<file path="src/rtl/serial_paralelo_rx.sv">
// Receive-side deserializer for one PHY lane.
// It shifts in one serial bit (MSB first) per clk_32f edge, hunts bit by bit
// for the COM symbol, and confirms byte alignment over LOCK_COUNT consecutive
// COMs. Once locked, it delivers each non-COM byte with a one-cycle valid strobe.
module serial_paralelo_rx #(
  parameter logic [7:0]  COM        = 8'hBC,
  parameter int unsigned LOCK_COUNT = 4
) (
  input  logic       clk_32f,
  input  logic       reset_L,
  input  logic       data_in,
  output logic [7:0] data_out,
  output logic       valid_out,
  output logic       active
);

  typedef enum logic [1:0] {
    ST_SEARCH  = 2'd0,
    ST_LOCKING = 2'd1,
    ST_ACTIVE  = 2'd2
  } state_t;

  // com_cnt value at which the next aligned COM completes the lock
  localparam logic [3:0] LOCK_LAST = 4'(LOCK_COUNT - 1);

  state_t     state;
  logic [7:0] sr;
  logic [7:0] sr_next;
  logic [2:0] bit_cnt;
  logic [3:0] com_cnt;
  logic       byte_done;
  logic       is_com;

  // Shift-register lookahead: the byte as it will stand after this edge
  always_comb begin
    sr_next   = {sr[6:0], data_in};
    is_com    = (sr_next == COM);
    byte_done = (bit_cnt == 3'd7);
  end

  // Alignment FSM, bit/COM counters and registered outputs
  always_ff @(posedge clk_32f or negedge reset_L) begin
    if (!reset_L) begin
      state     <= ST_SEARCH;
      sr        <= 8'h00;
      bit_cnt   <= 3'd0;
      com_cnt   <= 4'd0;
      data_out  <= 8'h00;
      valid_out <= 1'b0;
      active    <= 1'b0;
    end else begin
      sr        <= sr_next;
      valid_out <= 1'b0;
      case (state)
        ST_SEARCH: begin
          // Any bit position may start a byte: compare on every edge
          bit_cnt <= 3'd0;
          com_cnt <= 4'd0;
          if (is_com) begin
            com_cnt <= 4'd1;
            state   <= ST_LOCKING;
          end
        end
        ST_LOCKING: begin
          bit_cnt <= bit_cnt + 3'd1;
          if (byte_done) begin
            if (is_com && (com_cnt == LOCK_LAST)) begin
              state  <= ST_ACTIVE;
              active <= 1'b1;
            end else if (is_com) begin
              com_cnt <= com_cnt + 4'd1;
            end else begin
              // Misaligned or false comma: drop the byte and hunt again
              state   <= ST_SEARCH;
              com_cnt <= 4'd0;
            end
          end
        end
        ST_ACTIVE: begin
          // Locked for good; COMs are idle fill and never reach data_out
          bit_cnt <= bit_cnt + 3'd1;
          if (byte_done && !is_com) begin
            data_out  <= sr_next;
            valid_out <= 1'b1;
          end
        end
        default: begin
          state <= ST_SEARCH;
        end
      endcase
    end
  end

endmodule

</file>
<file path="config.mk">
export PLATFORM = asap7
export DESIGN_NAME = serial_paralelo_rx
export DESIGN_NICKNAME = d
export VERILOG_FILES = /design/src/rtl/serial_paralelo_rx.sv
export SDC_FILE = /design/constraint.sdc
export NUM_CORES = 1
export LEC_CHECK = 0
export ABC_AREA = 1
export BUFFER_PORTS_ARGS = -buffer_cell BUFx2_ASAP7_75t_R
export CAP_MARGIN = 0
export CORE_ASPECT_RATIO = 0.5
export CORE_MARGIN = 1.2
export CORE_UTILIZATION = 35
export CORNER = TC
export CTS_BUF_LIST = BUFx8_ASAP7_75t_R
export CTS_CLUSTER_DIAMETER = 5
export DETAILED_ROUTE_END_ITERATION = 12
export GPL_TIMING_DRIVEN = 0
export HOLD_SLACK_MARGIN = 2.0
export SLEW_MARGIN = 10
export SYNTH_ARGS = -nofsm -noshare
export SYNTH_HDL_FRONTEND = slang
export SYNTH_SLANG_ARGS = --single-unit
</file>
<file path="constraint.sdc">
# times in ps, capacitances in fF
create_clock -name clk_32f -period 450 [get_ports clk_32f]
set_clock_uncertainty 15 [all_clocks]
set_input_delay 67.5 -clock clk_32f [delete_from_list [all_inputs] [get_ports clk_32f]]
set_output_delay 67.5 -clock clk_32f [all_outputs]
set_load 1 [all_outputs]
</file>
<file path="asap7_excerpts/config.mk">
# Some lines of asap7/config.mk
# A value set with ?= is a default, which the design's own settings replace.
export DONT_USE_CELLS          = *x1p*_ASAP7* *xp*_ASAP7*
export DONT_USE_CELLS          += SDF* ICG*
export PLACE_DENSITY ?= 0.60
export MIN_ROUTING_LAYER       ?= M2
export MIN_CLK_ROUTING_LAYER   ?= M4
export MAX_ROUTING_LAYER       ?= M7
</file>
<file path="asap7_excerpts/tech.lef">
# Some lines of asap7/lef/asap7_tech_1x_201209.lef
LAYER M2
  TYPE ROUTING ;
  DIRECTION HORIZONTAL ;
  WIDTH 0.018 ;
  PITCH 0.045 0.036 ;
END M2
LAYER M3
  TYPE ROUTING ;
  DIRECTION VERTICAL ;
  PITCH 0.036 ;
  WIDTH 0.018 ;
END M3
LAYER M4
  TYPE ROUTING ;
  DIRECTION HORIZONTAL ;
  PITCH 0.048 ;
  WIDTH 0.024 ;
END M4
LAYER M5
  TYPE ROUTING ;
  DIRECTION VERTICAL ;
  PITCH 0.048 ;
  WIDTH 0.024 ;
END M5
LAYER M6
  TYPE ROUTING ;
  DIRECTION HORIZONTAL ;
  PITCH 0.064 ;
  WIDTH 0.032 ;
END M6
LAYER M7
  TYPE ROUTING ;
  DIRECTION VERTICAL ;
  PITCH 0.064 ;
  WIDTH 0.032 ;
  TYPE ROUTING ;
  DIRECTION VERTICAL ;
END M7
# Some lines of asap7/lef/asap7sc7p5t_28_R_1x_220121a.lef
SITE asap7sc7p5t
  CLASS CORE ;
  SIZE 0.054 BY 0.270 ;
END asap7sc7p5t
</file>
<file path="asap7_excerpts/setRC.tcl">
# Some lines of asap7/setRC.tcl
# kohm/um and fF/um, for estimates until the routed wires are extracted.
set_layer_rc -layer M2 -resistance 4.62311E-02 -capacitance 1.84542E-01
set_layer_rc -layer M3 -resistance 3.63251E-02 -capacitance 1.53955E-01
set_layer_rc -layer M4 -resistance 2.03083E-02 -capacitance 1.89434E-01
set_layer_rc -layer M5 -resistance 1.93005E-02 -capacitance 1.71593E-01
set_layer_rc -layer M6 -resistance 1.18619E-02 -capacitance 1.76146E-01
set_layer_rc -layer M7 -resistance 1.25311E-02 -capacitance 1.47030E-01
set_wire_rc -signal -resistance 3.23151E-02 -capacitance 1.73323E-01
set_wire_rc -clock -resistance 5.13971E-02 -capacitance 1.44549E-01
</file>
<file path="asap7_excerpts/cells.lib">
/* Parts of the Liberty data used for synthesis and timing (excerpt, values as in the source).
   Cells: for some kinds of gate, the type with the most total area after synthesis of the first
   run. It also covers part of the worst setup path after layout of the first run. Delay tables are
   given for some arcs of that path. Units and nominal conditions, the same in each file, are given
   once. Other cells, attributes and tables are omitted. */
/* asap7/lib/NLDM/asap7sc7p5t_INVBUF_RVT_TT_nldm_220122.lib.gz */
library (asap7sc7p5t_INVBUF_RVT_TT_nldm_211120) {
  delay_model : table_lookup;
  capacitive_load_unit (1,ff);
  leakage_power_unit : "1pW";
  time_unit : "1ps";
  voltage_unit : "1V";
  input_threshold_pct_fall : 50;
  input_threshold_pct_rise : 50;
  nom_temperature : 25;
  nom_voltage : 0.7;
  output_threshold_pct_fall : 50;
  output_threshold_pct_rise : 50;
  slew_lower_threshold_pct_fall : 10;
  slew_lower_threshold_pct_rise : 10;
  slew_upper_threshold_pct_fall : 90;
  slew_upper_threshold_pct_rise : 90;
  operating_conditions (PVT_0P7V_25C) {
    process : 1;
    temperature : 25;
    voltage : 0.7;
  }
  cell (INVx1_ASAP7_75t_R) {
    area : 0.04374;
    leakage_power () {
      value : 51.1588;
    }
    pin (Y) {
      direction : output;
      function : "!A";
    }
    pin (A) {
      direction : input;
      capacitance : 0.619928;
    }
  }
}
/* asap7/lib/NLDM/asap7sc7p5t_OA_RVT_TT_nldm_211120.lib.gz */
library (asap7sc7p5t_OA_RVT_TT_nldm_211120) {
  cell (OA21x2_ASAP7_75t_R) {
    area : 0.10206;
    leakage_power () {
      value : 177.822;
    }
    pin (Y) {
      direction : output;
      function : "(A1 * B) + (A2 * B)";
    }
    pin (A1) {
      direction : input;
      capacitance : 0.554684;
    }
    pin (A2) {
      direction : input;
      capacitance : 0.584891;
    }
    pin (B) {
      direction : input;
      capacitance : 0.572654;
    }
  }
}
/* asap7/lib/NLDM/asap7sc7p5t_SEQ_RVT_TT_nldm_220123.lib */
library (asap7sc7p5t_SEQ_RVT_TT_nldm_220123) {
  lu_table_template (delay_template_7x7) {
    variable_1 : input_net_transition;
    variable_2 : total_output_net_capacitance;
  }
  cell (DFFASRHQNx1_ASAP7_75t_R) {
    area : 0.37908;
    leakage_power () {
      value : 288.555;
    }
    pin (QN) {
      direction : output;
      function : "IQN";
      timing () {
        related_pin : "CLK";
        timing_sense : non_unate;
        timing_type : rising_edge;
        cell_fall (delay_template_7x7) {
          index_1 ("5, 10, 20, 40, 80, 160, 320");
          index_2 ("0.72, 1.44, 2.88, 5.76, 11.52, 23.04, 46.08");
          values ( \
            "52.3163, 58.133, 67.2161, 80.6453, 102.26, 141.037, 216.121", \
            "54.0278, 59.8579, 68.9454, 82.3745, 103.994, 142.767, 217.848", \
            "57.3852, 63.2169, 72.3062, 85.7377, 107.359, 146.133, 221.215", \
            "63.0432, 68.8819, 77.9739, 91.4094, 113.046, 151.79, 226.828", \
            "71.2421, 77.1001, 86.1947, 99.6339, 121.274, 160.028, 235.072", \
            "82.509, 88.3227, 97.4044, 110.844, 132.466, 171.227, 246.26", \
            "97.6352, 103.419, 112.47, 125.896, 147.549, 186.348, 261.403" \
          );
        }
      }
    }
    pin (CLK) {
      direction : input;
      capacitance : 0.462899;
    }
    pin (D) {
      direction : input;
      capacitance : 0.561679;
    }
    pin (RESETN) {
      direction : input;
      capacitance : 0.73979;
    }
    pin (SETN) {
      direction : input;
      capacitance : 1.07945;
    }
    ff (IQN,IQNN) {
      clear : "!SETN";
      clocked_on : "CLK";
      next_state : "!D";
      preset : "!RESETN";
    }
  }
}
/* asap7/lib/NLDM/asap7sc7p5t_SIMPLE_RVT_TT_nldm_211120.lib.gz */
library (asap7sc7p5t_SIMPLE_RVT_TT_nldm_211120) {
  lu_table_template (delay_template_7x7_x1) {
    variable_1 : input_net_transition;
    variable_2 : total_output_net_capacitance;
  }
  cell (NAND2x1_ASAP7_75t_R) {
    area : 0.08748;
    leakage_power () {
      value : 91.2355;
    }
    pin (Y) {
      direction : output;
      function : "(!A) + (!B)";
    }
    pin (A) {
      direction : input;
      capacitance : 0.990183;
    }
    pin (B) {
      direction : input;
      capacitance : 0.990331;
    }
  }
  cell (NOR2x1_ASAP7_75t_R) {
    area : 0.08748;
    leakage_power () {
      value : 82.0628;
    }
    pin (Y) {
      direction : output;
      function : "(!A * !B)";
    }
    pin (A) {
      direction : input;
      capacitance : 1.00136;
    }
    pin (B) {
      direction : input;
      capacitance : 1.01718;
    }
  }
  cell (NOR2x2_ASAP7_75t_R) {
    area : 0.1458;
    pin (Y) {
      direction : output;
      function : "(!A * !B)";
      timing () {
        related_pin : "A";
        timing_sense : negative_unate;
        timing_type : combinational;
        cell_fall (delay_template_7x7_x1) {
          index_1 ("5, 10, 20, 40, 80, 160, 320");
          index_2 ("1.44, 2.88, 5.76, 11.52, 23.04, 46.08, 92.16");
          values ( \
            "8.76278, 11.2455, 16.0231, 25.4734, 44.2764, 81.7924, 156.787", \
            "10.4477, 12.9059, 17.7242, 27.2258, 45.9804, 83.4659, 158.431", \
            "13.5865, 16.426, 21.2654, 30.7164, 49.3939, 86.9304, 161.945", \
            "18.053, 21.9103, 27.9938, 37.7915, 56.8479, 94.0475, 168.771", \
            "24.284, 29.2631, 37.7358, 50.7992, 71.1425, 108.77, 183.167", \
            "32.8852, 39.7277, 51.1371, 69.0059, 96.1744, 137.75, 212.391", \
            "44.9719, 53.9471, 69.1675, 93.7369, 130.099, 186.405, 269.296" \
          );
        }
      }
    }
    pin (A) {
      direction : input;
      capacitance : 1.93079;
    }
    pin (B) {
      direction : input;
      capacitance : 2.05083;
    }
  }
}
</file>
# The excerpt's cells in the synthesized netlist of the first run
[synth_cell_usage]
columns = ["cell", "n", "area_um2"]
rows = [
  ["DFFASRHQNx1", 26, 9.856],
  ["NAND2x1", 26, 2.274],
  ["NOR2x1", 17, 1.487],
  ["INVx1", 24, 1.050],
  ["OA21x2", 10, 1.021],
  ["NOR2x2", 6, 0.875],
  ["other types (19)", 38, 4.520],
  ["all cells", 147, 21.083],
]

# Slew, load and delay along the final worst setup path of the first run
# With extracted wires. A load is pins plus wire; the timer also models wire resistance, so a delay can differ from the table's value at that load.
[layout_path_start]
path_kind = "reg-to-reg"
launch_clk_at_ps = 47.0
[layout_arcs]
columns = ["cell", "pins", "edges", "wire_delay_in_ps", "in_slew_ps", "fanout", "load_cap_fF", "cell_delay_ps", "out_arrival_ps"]
rows = [
  ["DFFASRHQNx1", "CLK->QN", "rise->fall", 0.0, 18.7, 3, 4.94, 81.3, 128.3],
  ["INVx5", "A->Y", "fall->rise", 0.3, 53.9, 5, 6.43, 21.4, 150.0],
  ["NOR2x2", "B->Y", "rise->fall", 0.4, 25.2, 2, 3.72, 17.6, 168.1],
  ["INVx4", "A->Y", "fall->rise", 0.3, 27.5, 2, 3.30, 13.1, 181.6],
  ["NOR2x2", "A->Y", "rise->fall", 0.2, 14.8, 1, 1.79, 12.6, 194.3],
  ["INVx3", "A->Y", "fall->rise", 0.1, 15.1, 1, 1.90, 9.3, 203.7],
  ["NOR2x2", "A->Y", "rise->fall", 0.1, 10.1, 8, 10.49, 24.2, 228.1],
  ["BUFx12f", "A->Y", "fall->fall", 1.8, 44.5, 10, 9.05, 29.6, 259.5],
  ["NAND2x2", "B->Y", "fall->rise", 0.4, 12.4, 1, 0.62, 9.3, 269.1],
  ["OA21x2", "B->Y", "rise->rise", 0.0, 20.3, 1, 0.61, 23.2, 292.3],
]
[layout_capture]
t_arrival_ps = 292.4
t_required_ps = 465.4
setup_slack_ps = 173.0

==> impl_metrics.tcl, run 1 <==
set metrics [dict create \
    status "finished, final reports clean" \
    r2r_slack_ps 173 \
    vias 1212 \
    vdd_drop_max_v 0.00228 \
    tns_ps 0 \
    fillers 298 \
    busiest_layer "M2" \
    yosysWarnings 1 \
    finalHoldViolCount 0 \
    grt_usage 0.0386 \
    cts_root_buf "BUFx8" \
    crit_fanout 10 \
    portBuffers 12 \
    slew_viol_final 0 \
    period_share 0.616 \
    start_util 0.377 \
    grt_use_m4 0.0143 \
    ys.flop_type "DFFASRHQNx1" \
    layoutNonFillerInstCount 226 \
    dp_hpwl_um 229 \
    drt_wl_total_um 302 \
    die_w_um 13.4 \
    reg2reg_from "state[0]" \
    die_y_um 7.89 \
    final_layout_size_suffix_gt1_frac 0.266 \
    insertion_delay_ps 47 \
    pwr_density_cell_nw_per_um2 4430 \
    grt.overflow.total 0 \
    yosysSeqAreaShare 0.467 \
    syn_to_final_growth_pct 17.4 \
    syn_area_per_cell_um2 0.143 \
    use_m3 0.0665 \
    cap_violations 0 \
    grt_util_m2 0.0913 \
    arrival_ps 292 \
    cts.clk_slew.worst_paths_ps 19 \
    synth_common_cells "26 x DFFASRHQNx1, 26 x NAND2x1, 24 x INVx1" \
    detail-route-antenna-nets 0 \
    ctsHoldBuffers 0 \
    ys_seq_elements 26 \
    crit_type "reg2reg" \
    fmax_mhz 3610 \
    synth_area_leaders "DFFASRHQNx1 47%, NAND2x1 11%, NOR2x1 7.1%" \
    via_per_inst 5.36 \
    htree_levels 1 \
    place_area_um2 24.2 \
    drc 0 \
    r2r-end "data_out[4]" \
    fin_area_um2 24.8 \
    p_leak_nw 17.6 \
    setup-violations-final 0 \
    io_pins 13 \
    finish.utilization 0.442 \
    cp-start-kind "flop" \
    place_inst 222 \
    clock_path_buffers 2 \
    async_flop_share 1.00 \
    first_pass_iters 3 \
    grt_max_degree 27 \
    tightest_slew_ps 114 \
    gp_congestion 0.514 \
    num_antenna_cells 0 \
    reg2reg_depth 9 \
    dieArea_um2 106 \
    synth_cell_type_count 25 \
    post_cts_resized 0 \
    required_ps 465 \
    worstSetupStartpoint "state[0]" \
    hold_class "in2reg" \
    hold_slack_ps 12.1 \
    worst_slew_margin_rel 0.642 \
    rows 19 \
    synth_top_area_cell "DFFASRHQNx1" \
    fin_nets 192 \
    rsz0062_at_grt "no" \
    core_area_um2 56.0 \
    cts_buffers 3 \
    cts_tree "built" \
    syn_area_um2 21.1 \
    endpoint "data_out[4]" \
    drt_iter0_drc 11 \
    grt_pass1_wl_um 507 \
    synth_cells 147 \
    clock_sinks 26 \
    synth_top_area_share 0.467 \
    crit_path_end_kind "flop" \
    grt_pass1_vias 1102 \
    wire_per_inst_um 1.34 \
    cts_setup_buffers 0 \
    min_period_ps 277 \
]
worst min-delay path by stage:
stage          slack, ps  cells past startpoint      to  startpoint
3_5_place_dp          42                      1  active      active
5_1_grt               12                      1   sr[0]     data_in
2_1_floorplan         31                      0  active     reset_L
3_3_place_gp          41                      1  active      active
4_1_cts               12                      1   sr[0]     data_in
6_report              12                      1   sr[0]     data_in
final cells by class:
class                           instances  area (µm²)  share of cell area
Multi-Input combinational cell         87        9.27               0.375
Inverter                               32        1.65              0.0665
Tap cell                               38        1.11              0.0448
Buffer                                  1       0.262              0.0106
Clock buffer                            3       0.525              0.0212
Tie cell                               26        1.14              0.0459
Sequential cell                        26        9.86               0.398
Clock inverter                          1      0.0729             0.00294
Timing Repair Buffer                   12       0.875              0.0353
cells by family (layout without fill, tap and decap cells):
kind of cell	Yosys count	after routing	share of synthesized area
and+or+nand+nor	62	62	0.302
buffers and inverters	33	49	0.0906
DFF	26	26	0.467
AOI/OAI and AO/OA	22	22	0.115
xor gates and xnor gates	3	3	0.0228
other	1	26	0.00207
layout by cell type, fill, tap and decap left out:
cell type and count:
NOR3x1 1, BUFx12f 1, NOR2x2 6, AND3x1 3, AOI21x1 3, OAI21x1 6, XOR2x2 1, OA21x2 10
NAND3x1 2, XNOR2x2 2, NAND2x2 3, INVx5 2, AND2x2 2, NAND2x1 26, AO21x1 2, NOR2x1 17
BUFx8 3, OR3x1 1, DFFASRHQNx1 26, NAND3x2 1, INVx3 2, BUFx2 12, INVx2 4, INVx1 24
AOI211x1 1, INVx4 1, TIEHIx1 26
flip-flops by register name, summed over array words and instances (netlist names):
name,flops
valid_out,1
data_out,8
com_cnt,4
bit_cnt,3
state,2
sr,7
active,1
where the power goes:
| part | total [mW] | switching, mW | internal, mW | leakage, nW |
|---|---|---|---|---|
| registers | 0.0534 | 0.00212 | 0.0513 | 4.47 |
| logic | 0.0101 | 0.00672 | 0.00340 | 12.3 |
| clock network | 0.0462 | 0.0224 | 0.0238 | 0.793 |
critical path: stages, from the launching register on:
cell         delay [ps]
DFFASRHQNx1          81
INVx5                21
NOR2x2               18
INVx4                13
NOR2x2               13
INVx3                 9
NOR2x2               24
BUFx12f              30
NAND2x2               9
OA21x2               23
stage by stage:
stage               setup WS, ps  power, mW
floorplan                    188     0.0614
global placement             176     0.0650
detailed placement           174     0.0651
CTS                          171      0.111
global route                 161      0.114
finish                       173      0.110
per-layer routing:
layer | vias to the layer above | share of wire | routed length, µm
M2 | 680 | 0.47 | 141
M6 | 0 | 0 | 0
M1 | 492 | - | -
M5 | 0 | 0.040 | 12
M3 | 30 | 0.44 | 132
M7 | - | 0 | 0
M4 | 10 | 0.053 | 16
No activity file was read; power rests on OpenSTA's default activity.
==> run 2, diff against run 1 <==
==> constraint.sdc (replaced) <==
# times in ps, capacitances in fF
create_clock -name clk_32f -period 250 [get_ports clk_32f]
set_clock_uncertainty 15 [all_clocks]
set_input_delay 37.5 -clock clk_32f [delete_from_list [all_inputs] [get_ports clk_32f]]
set_output_delay 37.5 -clock clk_32f [all_outputs]
set_load 1 [all_outputs]
==> run 2 against run 1 <==
- non-clock buffer count is 27 higher
- worst setup slack worse by 170 ps
- design area increased by 10%
- final cell count is 12% higher
- maximum frequency grew 12%
- critical endpoint is now data_out[2]
- largest cell class unchanged
==> impl_metrics.tcl, run 2 (synthesized netlist as in run 1, its figures left out) <==
set metrics [dict create \
    hold_class "in2async" \
    vdd_drop_max_v 0.00419 \
    portBuffers 12 \
    grt_pass1_wl_um 564 \
    status "finished, final reports clean" \
    worst_slew_margin_rel 0.645 \
    fmax_mhz 4060 \
    cp-start-kind "flop" \
    dp_hpwl_um 229 \
    rsz0062_at_grt "yes" \
    grt.overflow.total 0 \
    pwr-share-seq 0.470 \
    clock_path_buffers 2 \
    r2r-end "data_out[2]" \
    cts_buffers 3 \
    fin_nets 219 \
    start_util 0.377 \
    io_pins 13 \
    crit_fanout 4 \
    place_area_um2 24.2 \
    drt_iter0_drc 24 \
    drc 0 \
    path_common_cell "NOR2x2" \
    top_regs "data_out: 8 flops, sr: 7 flops, com_cnt: 4 flops" \
    worstSetupStartpoint "state[0]" \
    crit_type "reg2reg" \
    arrival_ps 262 \
    cap_violations 0 \
    crit_path_end_kind "flop" \
    slew_viol_final 0 \
    largest_register "data_out" \
    worst-path-buf-inv 4 \
    r2r_slack_ps 4 \
    tightest_slew_ps 114 \
    required_ps 266 \
    period_share 0.986 \
    fin_area_um2 27.3 \
    wire_per_inst_um 1.32 \
    grt_max_degree 27 \
    crit_chain "INVx5, NOR2x2, INVx4, NOR2x2, INVx3, NOR2x2, BUFx6f, NAND2x1, OA21x2" \
    dieArea_um2 106 \
    min_period_ps 246 \
    final_layout_size_suffix_gt1_frac 0.377 \
    pwr-share-comb 0.118 \
    layout_common_cells "26 x DFFASRHQNx1, 26 x TIEHIx1, 25 x NAND2x1" \
    die_y_um 7.89 \
    vias 1320 \
    netSwitchingFraction 0.285 \
    insertion_delay_ps 47 \
    htree_levels 1 \
    gp_congestion 0.497 \
    finalHoldViolCount 0 \
    largest_register_ffs 8 \
    cts_tree "built" \
    drt_wl_total_um 333 \
    cts.clk_slew.worst_paths_ps 18 \
    die_w_um 13.4 \
    p_leak_nw 22.3 \
    syn_to_final_growth_pct 29.7 \
    core_area_um2 56.0 \
    crit_slowest_cell "DFFASRHQNx1" \
    rows 19 \
    first_pass_iters 2 \
    pwr_density_cell_nw_per_um2 7410 \
    path_delay_family "flip-flops" \
    num_antenna_cells 0 \
    grt_usage 0.0422 \
    cts_root_buf "BUFx8" \
    via_per_inst 5.22 \
    hold_slack_ps 6.83 \
    p_int_uw 145 \
    reg2reg_from "state[0]" \
    clock_sinks 26 \
    setup-violations-final 0 \
    p_switching_uw 57.7 \
    detail-route-antenna-nets 0 \
    reg2reg_depth 9 \
    max_stage_delay_ps 75 \
    p_clk_frac 0.411 \
    grt_pass1_vias 1265 \
]
## run 2: changes by cell type in the layout (fill, tap and decap cells not counted), sizes merged
| cell | before | now |
|---|---|---|
| BUF | 16 | 43 |
## run 2: metrics by stage
stage | instances | TNS [ps] | setup WS, ps | utilization | total power, mW
floorplan | 172 | -26.6 | -11.4 | - | 0.110
CTS | 243 | 0 | 0.298 | 0.471 | 0.203
global placement | 222 | -208 | -23.0 | 0.432 | 0.117
global route | 253 | -13.0 | -3.47 | 0.489 | 0.210
detailed placement | 222 | -213 | -23.4 | 0.432 | 0.117
finish | 253 | 0 | 3.57 | 0.489 | 0.202
## run 2: power groups by stage
stage | clock, mW | combinational [mW] | sequential, mW
after global routing | 0.0884 | 0.0259 | 0.0953
after CTS | 0.0843 | 0.0229 | 0.0953
after global placement | 0 | 0.0183 | 0.0987
after detailed placement | 0 | 0.0184 | 0.0987
after floorplan | 0 | 0.0122 | 0.0982
final | 0.0833 | 0.0240 | 0.0952
## run 2: how the worst max path moves through the flow
stage                             end  slack, ps  depth (start not counted)
after global routing      data_out[2]         -3                          9
after detailed placement  data_out[4]        -23                          9
final                     data_out[2]          4                          9
after CTS                  com_cnt[2]        0.3                          6
after floorplan           data_out[4]        -11                          9
after global placement    data_out[4]        -23                          7
## run 2: worst reg2reg max path: cells and delay by family, from the launching register on
kind,cells,stage delay [ps]
AOI/OAI and AO/OA,1,24
buffers and inverters,4,62
and+or+nand+nor,4,55
DFF,1,75
## run 2: per-layer routing
metal  part of all wire  routed length [µm]  global-route usage
M5                0.033                  11              0.0133
M6                    0                   0                   0
M7                    0                   0                   0
M4                0.042                  14              0.0147
M2                 0.44                 147              0.0955
M3                 0.48                 160              0.0822
## run 2: area by class of cell
class / instances / area, µm²
clock buffers: 3 / 0.525
fillers: 288 / 28.6
well taps: 38 / 1.11
tie cells: 26 / 1.14
plain buffers: 1 / 0.262
clock inverters: 1 / 0.0729
multi-input cells: 87 / 9.40
repair buffers: 39 / 3.31
flip-flops and latches: 26 / 9.86
inverters: 32 / 1.66
## run 2: repair_timing
| item | 4_1_cts | 5_1_grt |
|---|---|---|
| pin swaps | 1 | 13 |
| setup buffers | 14 | 10 |
| hold buffers | 3 | 0 |
| hold endpoints to repair | 27 | 0 |
| endpoints found under the setup margin | 12 | 12 |
| gates resized for setup | 1 | 3 |
